==> config.mk <==
export PLATFORM = asap7
export DESIGN_NAME = stack_unit_flat
export DESIGN_NICKNAME = d
export VERILOG_FILES = /design/src/rtl/cpu_pkg.sv /design/src/rtl/stack_unit_if.sv /design/src/rtl/stack_unit_ram.sv /design/src/rtl/stack_unit.sv /design/src/flat_wrapper.sv
export SDC_FILE = /design/constraint.sdc
export NUM_CORES = 1
export LEC_CHECK = 0
export ABC_AREA = 1
export BUFFER_PORTS_ARGS = -buffer_cell BUFx2_ASAP7_75t_R
export CAP_MARGIN = 20
export CORE_ASPECT_RATIO = 1.5
export CORE_UTILIZATION = 55
export CORNER = TC
export DETAILED_ROUTE_END_ITERATION = 6
export GPL_TIMING_DRIVEN = 1
export PLACE_DENSITY = 0.73
export SLEW_MARGIN = 0
export SYNTH_ARGS = -nofsm -noshare
export SYNTH_HDL_FRONTEND = slang
export SYNTH_SLANG_ARGS = --single-unit
==> constraint.sdc <==
# times in ps, capacitances in fF
create_clock -name clk -period 1160 [get_ports clk]
set_input_delay 174 -clock clk [delete_from_list [all_inputs] [get_ports clk]]
set_output_delay 174 -clock clk [all_outputs]
set_load 5 [all_outputs]
==> src/rtl/cpu_pkg.sv <==
// cpu_pkg: shared stack FSM states, operation codes and default data width
package cpu_pkg;
  localparam int DATA_W_DEF = 16;
  typedef enum logic [1:0] {IDLE, WRITE, READ, DONE} stack_state_t;
  typedef enum logic [1:0] {OP_PUSH, OP_POP, OP_PEEK} stack_op_t;
endpackage

==> src/rtl/stack_unit_if.sv <==
// stack_unit_if: CU <-> stack request/response bundle; peek signals exist only with STACK_PEEK_EN
interface stack_unit_if import cpu_pkg::*; #(parameter int DATA_W = DATA_W_DEF, parameter int DEPTH = 64);
  localparam int SW = $clog2(DEPTH) + 1;
  logic push;
  logic pop;
  logic [DATA_W-1:0] push_data;
  logic [DATA_W-1:0] pop_out;
  logic push_done;
  logic pop_done;
  logic [SW-1:0] sp;
  logic full;
  logic empty;
  logic err;
`ifdef STACK_PEEK_EN
  logic peek;
  logic peek_done;
  modport master(output push, pop, peek, push_data,
                 input pop_out, push_done, pop_done, peek_done, sp, full, empty, err);
  modport slave(input push, pop, peek, push_data,
                output pop_out, push_done, pop_done, peek_done, sp, full, empty, err);
`else
  modport master(output push, pop, push_data,
                 input pop_out, push_done, pop_done, sp, full, empty, err);
  modport slave(input push, pop, push_data,
                output pop_out, push_done, pop_done, sp, full, empty, err);
`endif
endinterface

==> src/rtl/stack_unit_ram.sv <==
// stack_ram: single-port storage, synchronous write, registered read, no reset
module stack_ram #(parameter int DATA_W = 16, parameter int DEPTH = 64) (
  input  logic                     clk,
  input  logic                     we,
  input  logic [$clog2(DEPTH)-1:0] addr,
  input  logic [DATA_W-1:0]        wdata,
  output logic [DATA_W-1:0]        rdata
);
  logic [DATA_W-1:0] mem [DEPTH];
  always_ff @(posedge clk) begin
    if (we) mem[addr] <= wdata;
    rdata <= mem[addr];
  end
endmodule

==> src/rtl/stack_unit.sv <==
// stack_unit: one-request-at-a-time LIFO with push/pop (and peek when STACK_PEEK_EN) handshake
module stack_unit import cpu_pkg::*; #(parameter int DATA_W = DATA_W_DEF, parameter int DEPTH = 64) (
  input logic clk,
  input logic rst,
  stack_unit_if.slave bus
);
  localparam int AW = $clog2(DEPTH);
  localparam logic [AW:0] SP_MAX = (AW+1)'(DEPTH);
  stack_state_t state;
  stack_op_t op;
  logic rej;
  logic [AW:0] sp;
  logic [DATA_W-1:0] data_q;
  logic [DATA_W-1:0] rdata;
  logic [AW-1:0] addr;
  logic we;
  logic full;
  logic empty;
  logic peek_req;
`ifdef STACK_PEEK_EN
  assign peek_req = bus.peek;
`else
  assign peek_req = 1'b0;
`endif
  assign full = sp == SP_MAX;
  assign empty = sp == '0;
  assign bus.sp = sp;
  assign bus.full = full;
  assign bus.empty = empty;
  assign we = state == WRITE && !full;
  // Reads target the top entry (sp-1); writes target the first free slot (sp).
  assign addr = state == WRITE ? sp[AW-1:0] : AW'(sp - 1'b1);
  stack_ram #(.DATA_W(DATA_W), .DEPTH(DEPTH)) u_ram (
    .clk(clk), .we(we), .addr(addr), .wdata(data_q), .rdata(rdata)
  );
  always_ff @(posedge clk) begin
    if (rst) begin
      state <= IDLE;
      sp <= '0;
      bus.pop_out <= '0;
      bus.push_done <= 1'b0;
      bus.pop_done <= 1'b0;
      bus.err <= 1'b0;
`ifdef STACK_PEEK_EN
      bus.peek_done <= 1'b0;
`endif
    end else begin
      bus.push_done <= 1'b0;
      bus.pop_done <= 1'b0;
      bus.err <= 1'b0;
`ifdef STACK_PEEK_EN
      bus.peek_done <= 1'b0;
`endif
      case (state)
        IDLE: begin
          op <= bus.push ? OP_PUSH : bus.pop ? OP_POP : OP_PEEK;
          data_q <= bus.push_data;
          state <= bus.push ? WRITE : (bus.pop || peek_req) ? READ : IDLE;
        end
        WRITE: begin
          rej <= full;
          sp <= full ? sp : sp + 1'b1;
          state <= DONE;
        end
        READ: begin
          rej <= empty;
          sp <= (empty || op != OP_POP) ? sp : sp - 1'b1;
          state <= DONE;
        end
        DONE: begin
          bus.push_done <= op == OP_PUSH;
          bus.pop_done <= op == OP_POP;
`ifdef STACK_PEEK_EN
          bus.peek_done <= op == OP_PEEK;
`endif
          bus.err <= rej;
          bus.pop_out <= op == OP_PUSH ? bus.pop_out : rej ? '0 : rdata;
          state <= IDLE;
        end
      endcase
    end
  end
endmodule
==> src/flat_wrapper.sv <==
// flat-port wrapper written by rule: the top's interface ports become plain ports
module stack_unit_flat import cpu_pkg::*;
#(parameter int DATA_W = DATA_W_DEF, parameter int DEPTH = 64)
  (clk, rst, bus_push, bus_pop, bus_push_data, bus_pop_out, bus_push_done, bus_pop_done, bus_sp, bus_full, bus_empty, bus_err);
  stack_unit_if #(.DATA_W(DATA_W), .DEPTH(DEPTH)) bus_i ();
  input logic clk;
  input logic rst;
  input wire logic [$bits(bus_i.push)-1:0] bus_push;
  input wire logic [$bits(bus_i.pop)-1:0] bus_pop;
  input wire logic [$bits(bus_i.push_data)-1:0] bus_push_data;
  output wire logic [$bits(bus_i.pop_out)-1:0] bus_pop_out;
  output wire logic [$bits(bus_i.push_done)-1:0] bus_push_done;
  output wire logic [$bits(bus_i.pop_done)-1:0] bus_pop_done;
  output wire logic [$bits(bus_i.sp)-1:0] bus_sp;
  output wire logic [$bits(bus_i.full)-1:0] bus_full;
  output wire logic [$bits(bus_i.empty)-1:0] bus_empty;
  output wire logic [$bits(bus_i.err)-1:0] bus_err;
  assign bus_i.push = bus_push;
  assign bus_i.pop = bus_pop;
  assign bus_i.push_data = bus_push_data;
  assign bus_pop_out = bus_i.pop_out;
  assign bus_push_done = bus_i.push_done;
  assign bus_pop_done = bus_i.pop_done;
  assign bus_sp = bus_i.sp;
  assign bus_full = bus_i.full;
  assign bus_empty = bus_i.empty;
  assign bus_err = bus_i.err;
  stack_unit #(.DATA_W(DATA_W), .DEPTH(DEPTH)) u_core (.clk(clk), .rst(rst), .bus(bus_i));
endmodule
==> results of run 1 <==
cell families (layout without fill, tap and decap cells):
group                     count (synthesis)  after routing
AOI/OAI and AO/OA                      2146           2146
and+or+nand+nor                        2003           2003
DFF                                    1087           1087
buffers and inverters                   890            597
xor gates and xnor gates                  5              5
worst paths after layout:
kind	cells after the start	endpoint	slack (ps)
worst min register to register	1	u_core.op[1]	61
worst max register to register	13	u_core.u_ram.rdata[12]	310
worst max-delay path	13	u_core.u_ram.rdata[12]	310
worst min-delay path	1	u_core.op[1]	61
per-stage QoR:
step	setup WS (ps)	total power, mW	utilization, %	hold WS (ps)	instance area, um2
2_1_floorplan	743	4.29	-	57.1	787
3_3_place_gp	339	4.67	54.3	58.8	773
3_5_place_dp	342	4.68	54.3	59.8	773
4_1_cts	340	5.58	56.3	60.2	802
5_1_grt	312	5.76	56.4	61.6	802
6_report	310	5.63	56.4	60.7	802
metal layers:
metal | GRT usage [%] | vias up | share of wire [%]
M3 | 34.3 | 2920 | 55
M4 | 1.81 | 276 | 8.6
M1 | - | 19300 | -
M5 | 3.01 | 0 | 3.0
M7 | 0 | - | 0
M2 | 31.6 | 29200 | 34
M6 | 0 | 0 | 0
final cells by class:
| cell class | instances | area (um2) | share of cell area (%) |
|---|---|---|---|
| clock buffer | 84 | 27.8 | 3.47 |
| clock inverter | 16 | 1.41 | 0.176 |
| inverter | 355 | 16.2 | 2.02 |
| multi-input combinational | 4154 | 414 | 51.6 |
| sequential | 1087 | 317 | 39.5 |
| tap | 428 | 12.5 | 1.56 |
| timing repair buffer | 142 | 13.5 | 1.69 |
power breakdown:
part           internal, mW  switching (mW)
Sequential             1.83           0.331
Combinational         0.967            1.56
Clock                 0.537           0.398
cells in the final DEF, fill, tap and decap left out, types with 10 or more instances in the layout:
cell,netlist,layout
NAND3x1,28,28
OA21x2,215,215
BUFx2,461,55
OAI21x1,534,534
AOI21x1,457,457
INVx1,341,322
OA211x2,16,16
AO21x1,865,865
AND3x1,10,10
INVx2,5,21
BUFx6f,0,15
NAND2x1,421,420
AND2x2,21,21
BUFx10,0,13
NOR2x1,1360,1360
BUFx24,0,53
NOR3x1,115,115
OAI22x1,41,41
AOI211x1,18,18
BUFx3,70,74
DFFHQNx1,1087,1086
INVx3,9,20
BUFx4f,2,11
NOR2x2,32,32
sequential cells by signal (all words and copies together), names as in the netlist:
signal                flops
u_core.rej                1
u_core.bus.pop_done       1
u_core.u_ram.mem       1024
u_core.data_q            16
u_core.bus.err            1
u_core.bus.pop_out       16
u_core.state              2
u_core.op                 2
u_core.bus.push_done      1
u_core.bus.sp             7
u_core.u_ram.rdata       16
==> impl_metrics.py, run 1 <==
metrics = {
    "clocking": {
        "cts_setup_buffers": 0,
        "cts_root_buf": "BUFx16f",
        "numCtsBuffers": 53,
        "cts_tree": "done",
        "ctsResizeCount": 0,
        "clock_path_buffers": 3,
        "cts_num_sinks": 1087,
        "clk_latency_ps": 101,
        "htree_levels": 2,
        "postCtsHoldBufs": 0,
        "path_clk_slew_ps": 20,
    },
    "setup_path": {
        "cpPeakStageDelay_ps": 116,
        "cp_top_family": "simple AND/OR/NAND/NOR gates",
        "cp-end-kind": "flip-flop",
        "critPathLaunchType": "flip-flop",
        "critical_path_required_ps": 1240,
        "cp_cell_sequence": "INVx3 -> AOI21x1 -> BUFx3 -> NOR2x1 -> NOR2x2 -> NOR2x2 -> INVx3 -> BUFx6f -> OAI21x1 -> OAI21x1 -> NAND2x1 -> NOR2x1 -> NAND2x1",
        "critPathLaunch": "u_core.bus.sp[0]",
        "crit_fanout": 37,
        "timing.rr.start": "u_core.bus.sp[0]",
        "cp.arrival_ps": 931,
        "cp_num_buf_inv": 4,
        "worstSetupPathType": "reg2reg",
        "critPathSlowestCell": "NOR2x2",
    },
    "routing": {
        "dr_wl_m3_um": 10800,
        "routed_via_density": 8.25,
        "vias": 51700,
        "dr.pass1.iters": 4,
        "drt_iter0_drc": 765,
        "m4_length_um": 1700,
        "wl_m2_um": 6660,
        "avgRoutedWirePerCell_um": 3.16,
        "wirelength_um": 19800,
        "drc": 0,
        "ant_nets": 0,
    },
    "place": {
        "placed_cells": 6165,
        "port_buffers": 47,
        "hpwl_um": 12800,
        "routabilityCongestion": 0.628,
    },
    "synthesis": {
        "netlist_top_cells_count": "NOR2x1, DFFHQNx1, AO21x1",
        "synth_fa_ha_area_share_pct": 0,
        "synth_xor_area_share_pct": 0.102,
        "avgSynthCellArea_um2": 0.128,
        "synth_fp_nets": 6151,
        "synth_top_area_share_pct": 40.3,
        "yosys.area.top_type": "DFFHQNx1",
        "synth_comb_area_leader": "compound AO/OA/AOI/OAI gates",
        "ys.flop_type": "DFFHQNx1",
        "ys_seq_elements": 1087,
        "synthArstFlopShare_pct": 0,
        "synth_area_um2": 787,
        "synth-compound-area-share_pct": 28.5,
        "seq_area_frac_synth_pct": 40.3,
        "yosys.cell_count.top_type": "NOR2x1",
        "synth.area.top_cells": "DFFHQNx1, NOR2x1, AO21x1",
        "synth_cell_types": 29,
        "syn_inst": 6131,
        "synth-simple-area-share_pct": 24.0,
        "ys_warn_count": 1,
    },
    "timing": {
        "setup_viol": 0,
        "finalMaxSlewViolations": 76,
        "rsz0062_at_grt": "false",
        "period_share_pct": 73.3,
        "fmax_ghz": 1.18,
        "fin_crit_ps": 850,
        "finalHoldViolations": 0,
        "max_slew_margin_pct": -11.4,
        "worstMarginPinSlew_ps": 356,
        "finClkSkew_ps": 14.1,
        "tns_ps": 0,
    },
    "die": {
        "die_area_um2": 1590,
        "die_h_um": 48.3,
        "initial_core_util_pct": 55.3,
        "pin_count": 48,
        "fp-row-count": 171,
        "fp.dieW_um": 32.9,
        "core-area_um2": 1420,
    },
    "outcome": {
        "status": "complete, but fails checks",
        "violations": "slew limit",
    },
    "min_path": {
        "min_from": "u_core.op[1]",
        "hold_class": "reg2reg",
    },
    "global_route": {
        "grt_usage_pct": 14.7,
        "grt_max_degree": 106,
        "grt_pass1_vias": 44500,
        "grt_pass1_wl_um": 28400,
        "grt_remaining_overflow": 0,
    },
    "power_and_ir_drop": {
        "powerDensity_nw_per_um2": 7010,
        "irDropWorstVdd_uv": 2510,
        "leakage_nw": 664,
    },
    "layout": {
        "fillCellCount": 7165,
        "nets": 5813,
        "final_cells": 6266,
        "area.growth.synth_to_final_pct": 1.97,
        "drive_above_1_share_pct": 9.87,
        "diodes": 0,
    },
    "job": {
        "maxCapViolations": 0,
    },
}
Power figures use the tool's default switching activity.
==> run 2, diff against run 1 <==
Clock period 1160 ps to 891 ps, I/O delays scaled along.
==> run 2 against run 1 <==
Compared with the run above:
- the flow still finishes with violations (slew limit)
- non-clock buffer count rose by 26
- first-iteration DRC count rose by 26%
- final area rose by 0.52%
- critical path depth fell by 1
- sequential share of layout area fell by 0.20 points
- critical endpoint unchanged
==> impl_metrics.py, run 2 (same netlist as run 1, synthesis figures left out) <==
metrics = {
    "routing": {
        "drt_iter0_drc": 964,
        "ant_nets": 0,
        "dr.pass1.iters": 4,
        "avgRoutedWirePerCell_um": 3.15,
        "vias": 52100,
        "drc": 0,
        "wirelength_um": 19800,
        "routed_via_density": 8.28,
    },
    "layout": {
        "fillCellCount": 7288,
        "final_common_cell": "NOR2x1",
        "nets": 5839,
        "largest_register_ffs": 1024,
        "final-seq-area_um2": 317,
        "multi_input_area_um2": 414,
        "area.growth.synth_to_final_pct": 2.50,
        "final_area_um2": 806,
        "layout_common_cells": "NOR2x1, DFFHQNx1, AO21x1",
        "largest-register": "u_core.u_ram.mem",
        "diodes": 0,
        "drive_above_1_share_pct": 10.2,
    },
    "setup_path": {
        "critPathLaunch": "u_core.bus.sp[0]",
        "cp.arrival_ps": 748,
        "cp-end-kind": "flip-flop",
        "cpPeakStageDelay_ps": 98,
        "critical_path_required_ps": 972,
        "crit_fanout": 81,
        "timing.rr.start": "u_core.bus.sp[0]",
        "cp_cell_sequence": "INVx3 -> AOI21x1 -> NOR2x1 -> BUFx3 -> NOR3x1 -> BUFx10 -> INVx2 -> OAI22x1 -> OAI21x1 -> NAND2x1 -> NOR2x1 -> NAND2x1",
        "critPathLaunchType": "flip-flop",
        "timing.rr.end": "u_core.u_ram.rdata[12]",
        "critical_path.endpoint": "u_core.u_ram.rdata[12]",
        "worstSetupPathType": "reg2reg",
        "r2r_setup_slack_ps": 224,
        "critPathSlowestCell": "DFFHQNx1",
        "worstRegToRegCells": 12,
    },
    "power_and_ir_drop": {
        "irDropWorstVdd_uv": 4220,
        "combPwrFrac_pct": 44.6,
        "leakage_nw": 671,
        "p_sw_share_pct": 40.5,
        "p_int_mw": 4.37,
        "power_frac_clock_pct": 17.1,
        "pwr-share-seq_pct": 38.3,
        "switchingPower_mw": 2.97,
        "powerDensity_nw_per_um2": 9110,
    },
    "global_route": {
        "grt_max_degree": 110,
        "globalRoutem4Util_pct": 1.61,
        "m3_usage_pct": 34.4,
        "use_m2_pct": 31.3,
        "grt_usage_pct": 14.7,
        "grt_remaining_overflow": 0,
        "grt_pass1_wl_um": 28400,
        "grt_pass1_vias": 45200,
        "top_usage_layer": "M3",
    },
    "place": {
        "routabilityCongestion": 0.613,
        "hpwl_um": 12700,
        "dp_slack_ps": 243,
        "dpl-instance-area_um2": 775,
        "port_buffers": 47,
    },
    "die": {
        "die_area_um2": 1590,
        "fp.dieW_um": 32.9,
        "die_h_um": 48.3,
        "fp-row-count": 171,
        "core-area_um2": 1420,
        "initial_core_util_pct": 55.3,
        "pin_count": 48,
    },
    "job": {
        "maxCapViolations": 0,
    },
    "clocking": {
        "cts_setup_buffers": 0,
        "ctsResizeCount": 0,
        "numCtsBuffers": 53,
        "cts_root_buf": "BUFx16f",
        "cts_tree": "done",
        "clk_latency_ps": 116,
        "htree_levels": 2,
        "postCtsHoldBufs": 0,
        "cts_num_sinks": 1087,
        "clock_path_buffers": 3,
        "path_clk_slew_ps": 20,
    },
    "min_path": {
        "min_path_cells": 2,
        "hold_class": "in2reg",
    },
    "timing": {
        "worstMarginPinSlew_ps": 340,
        "finClkSkew_ps": 29.6,
        "setup_viol": 0,
        "fmax_ghz": 1.50,
        "finalMaxSlewViolations": 21,
        "max_slew_margin_pct": -6.16,
        "period_share_pct": 74.8,
        "finalHoldViolations": 0,
        "rsz0062_at_grt": "false",
        "tns_ps": 0,
        "fin_crit_ps": 667,
        "setup_slack_ps": 224,
    },
    "outcome": {
        "status": "complete, but fails checks",
        "violations": "slew limit",
    },
}
run 2: cell types whose count changed in the layout (fill, tap and decap cells not counted):
cell    change
BUFx10      +5
BUFx2       -5
BUFx24      +3
BUFx3      +18
BUFx4f      -2
BUFx6f      +6
INVx3       -5
INVx5       +1
INVx6       +2
run 2: worst min path at each step:
stage,slack (ps),start,to
3_3_place_gp,59,u_core.op[1],u_core.op[1]
2_1_floorplan,57,u_core.op[1],u_core.op[1]
6_report,56,bus_push_data[15],u_core.data_q[15]
5_1_grt,49,bus_push_data[7],u_core.data_q[7]
4_1_cts,45,bus_push_data[10],u_core.data_q[10]
3_5_place_dp,60,u_core.op[1],u_core.op[1]
run 2: layout make-up:
cell class                 count  area share (%)
tap                          428            1.55
clock buffer                  83            3.62
clock inverter                14           0.172
timing repair buffer         168            2.03
inverter                     355            2.01
multi-input combinational   4154            51.3
sequential                  1087            39.3
run 2: stage by stage:
step                      hold WS [ps]  power (mW)  instances  util, %
final                             55.6        7.34       6289     56.6
after detailed placement          59.6        6.09       6191     54.5
after global routing              49.1        7.52       6289     56.6
after CTS                         45.3        7.30       6288     56.6
after floorplan                   57.1        5.59       6131        -
after global placement            59.0        6.07       6191     54.5
run 2: power by group through the flow:
stage / logic [mW] / registers (mW) / clock network, mW
3_5_place_dp: 3.22 / 2.87 / 0
3_3_place_gp: 3.20 / 2.87 / 0
2_1_floorplan: 2.79 / 2.80 / 0
5_1_grt: 3.39 / 2.84 / 1.30
6_report: 3.27 / 2.81 / 1.26
4_1_cts: 3.23 / 2.82 / 1.26
run 2: metal layers:
metal	up-vias	part of all wire (%)	wire length, um
M2	29500	33	6580
M3	2955	55	10900
M7	-	0	0
M6	0	0	0
M5	0	3.2	630
M1	19300	-	-
M4	289	8.5	1690
run 2: critical path: cells and delay by family (launching register included):
family | cells | cell delay, ps
buffers and inverters | 4 | 279
AND/OR/NAND/NOR | 5 | 140
flip-flops | 1 | 98
AO/OA/AOI/OAI | 3 | 91
==> run 3, diff against run 2 <==
Settings changed: PLACE_DENSITY 0.73 to 0.76.
Clock period 891 ps to 600 ps, I/O delays scaled along.
==> run 3 against run 2 <==
Compared with the run above:
- the flow still finishes with violations (slew limit)
- worst setup slack worse by 190 ps
- sequential share of layout area down 0.35 points
- combinational power up 50%
- worst hold slack worse by 40 ps
- cell count up 1.3%
- largest cell class unchanged
- largest power group unchanged
- highest routed layer is now M6
==> impl_metrics.py, run 3 (same netlist as run 1, synthesis figures left out) <==
metrics = {
    "outcome": {
        "status": "complete, but fails checks",
        "violations": "slew limit",
    },
    "place": {
        "hpwl_um": 13000,
        "placed_cells": 6272,
        "dp_slack_ps": 62.0,
        "port_buffers": 47,
        "routabilityCongestion": 0.623,
    },
    "die": {
        "pin_count": 48,
        "fp.dieW_um": 32.9,
        "fp-row-count": 171,
        "core-area_um2": 1420,
        "die_h_um": 48.3,
        "initial_core_util_pct": 55.3,
        "die_area_um2": 1590,
    },
    "routing": {
        "drc": 0,
        "vias": 51800,
        "dr.pass1.iters": 4,
        "wirelength_um": 19500,
        "ant_nets": 0,
        "drt_iter0_drc": 990,
        "routed_via_density": 8.13,
        "avgRoutedWirePerCell_um": 3.07,
    },
    "global_route": {
        "grt_pass1_vias": 45300,
        "grt_remaining_overflow": 0,
        "grt_usage_pct": 14.5,
        "grt_max_degree": 61,
        "grt_pass1_wl_um": 28200,
    },
    "power_and_ir_drop": {
        "power_mw": 10.9,
        "power_frac_clock_pct": 16.4,
        "p_int_mw": 6.44,
        "powerDensity_nw_per_um2": 13300,
        "p_sw_share_pct": 40.7,
        "leakage_nw": 686,
        "pwr-share-seq_pct": 38.5,
        "combPwrFrac_pct": 45.1,
        "switchingPower_mw": 4.42,
        "irDropWorstVdd_uv": 5000,
    },
    "layout": {
        "diodes": 0,
        "area.growth.synth_to_final_pct": 3.42,
        "drive_above_1_share_pct": 11.4,
        "layout_common_cells": "NOR2x1, DFFHQNx1, AO21x1",
        "largest_register_ffs": 1024,
        "final_cells": 6368,
        "fillCellCount": 7061,
        "nets": 5919,
        "largest-register": "u_core.u_ram.mem",
        "finalCoreUtilization_pct": 57.2,
        "final_common_cell": "NOR2x1",
    },
    "clocking": {
        "clock_path_buffers": 3,
        "cts_setup_buffers": 0,
        "htree_levels": 2,
        "clk_latency_ps": 97,
        "ctsResizeCount": 0,
        "path_clk_slew_ps": 18,
        "postCtsHoldBufs": 0,
        "cts_root_buf": "BUFx16f",
        "cts_num_sinks": 1087,
        "numCtsBuffers": 52,
        "cts_tree": "done",
    },
    "timing": {
        "fmax_ghz": 1.77,
        "tns_ps": 0,
        "finalMaxSlewViolations": 20,
        "fin_crit_ps": 565,
        "period_share_pct": 94.1,
        "finalHoldViolations": 0,
        "rsz0062_at_grt": "false",
        "finClkSkew_ps": 12.2,
        "max_slew_margin_pct": -5.15,
        "setup_slack_ps": 35.1,
        "worstMarginPinSlew_ps": 336,
        "setup_viol": 0,
    },
    "setup_path": {
        "cp-end-kind": "flip-flop",
        "worstSetupPathType": "reg2reg",
        "crit_fanout": 32,
        "critPathLaunchType": "flip-flop",
        "r2r_setup_slack_ps": 35,
        "cp.arrival_ps": 647,
        "critical_path_required_ps": 682,
    },
    "min_path": {
        "hold_class": "in2reg",
    },
    "job": {
        "maxCapViolations": 0,
    },
}
## run 3: changes by cell type in the layout (fill, tap and decap cells not counted), sizes merged
| cell | delta |
|---|---|
| INV | -4 |
| BUF | +82 |
| CKINVDC | +1 |
## run 3: critical path: stages (launching register included)
cell	delay, ps
DFFHQNx1	77
INVx2	29
NAND2x2	56
NOR2x1	28
AOI21x1	53
INVx3	33
AOI211x1	44
BUFx3	55
AND2x2	91
NOR2x1	29
AO21x1	27
## run 3: metal layers
| metal | track usage [%] | up-vias | share of wire (%) | wire length [um] |
|---|---|---|---|---|
| M7 | 0 | - | 0 | 0 |
| M6 | 0 | 0 | 0.010 | 2 |
| M5 | 2.91 | 4 | 3.0 | 579 |
| M4 | 1.76 | 298 | 9.4 | 1830 |
| M3 | 34.3 | 2827 | 56 | 10900 |
| M2 | 30.6 | 29200 | 32 | 6230 |
| M1 | - | 19500 | - | - |
## run 3: path summary, 6_finish.rpt
path,from,to,depth (start not counted)
setup / recovery,u_core.state[0],u_core.u_ram.mem[49][3],10
hold / removal,bus_push_data[5],u_core.data_q[5],2
setup reg to reg,u_core.state[0],u_core.u_ram.mem[49][3],10
hold reg to reg,u_core.op[1],u_core.op[1],1
## run 3: area by class of cell
cell class / instances / area [um2] / area share, %
sequential: 1087 / 317 / 39.0
clock inverter: 11 / 1.22 / 0.151
inverter: 355 / 16.2 / 1.99
timing repair buffer: 249 / 25.4 / 3.12
clock buffer: 84 / 27.6 / 3.39
multi-input combinational: 4154 / 414 / 50.9
tap: 428 / 12.5 / 1.53
## run 3: power by group through the flow
| stage | logic [mW] | registers (mW) | clock network (mW) |
|---|---|---|---|
| final | 4.90 | 4.18 | 1.78 |
| after global routing | 5.08 | 4.21 | 1.83 |
| after CTS | 4.86 | 4.18 | 1.78 |
| after detailed placement | 4.85 | 4.26 | 0 |
| after global placement | 4.80 | 4.25 | 0 |
| after floorplan | 4.14 | 4.15 | 0 |
## run 3: through the flow
stage / hold WS (ps) / cell area [um2]
after global routing: 5.39 / 814
after CTS: 1.20 / 813
after detailed placement: 59.4 / 784
after global placement: 59.2 / 784
final: 15.5 / 814
after floorplan: 57.1 / 787
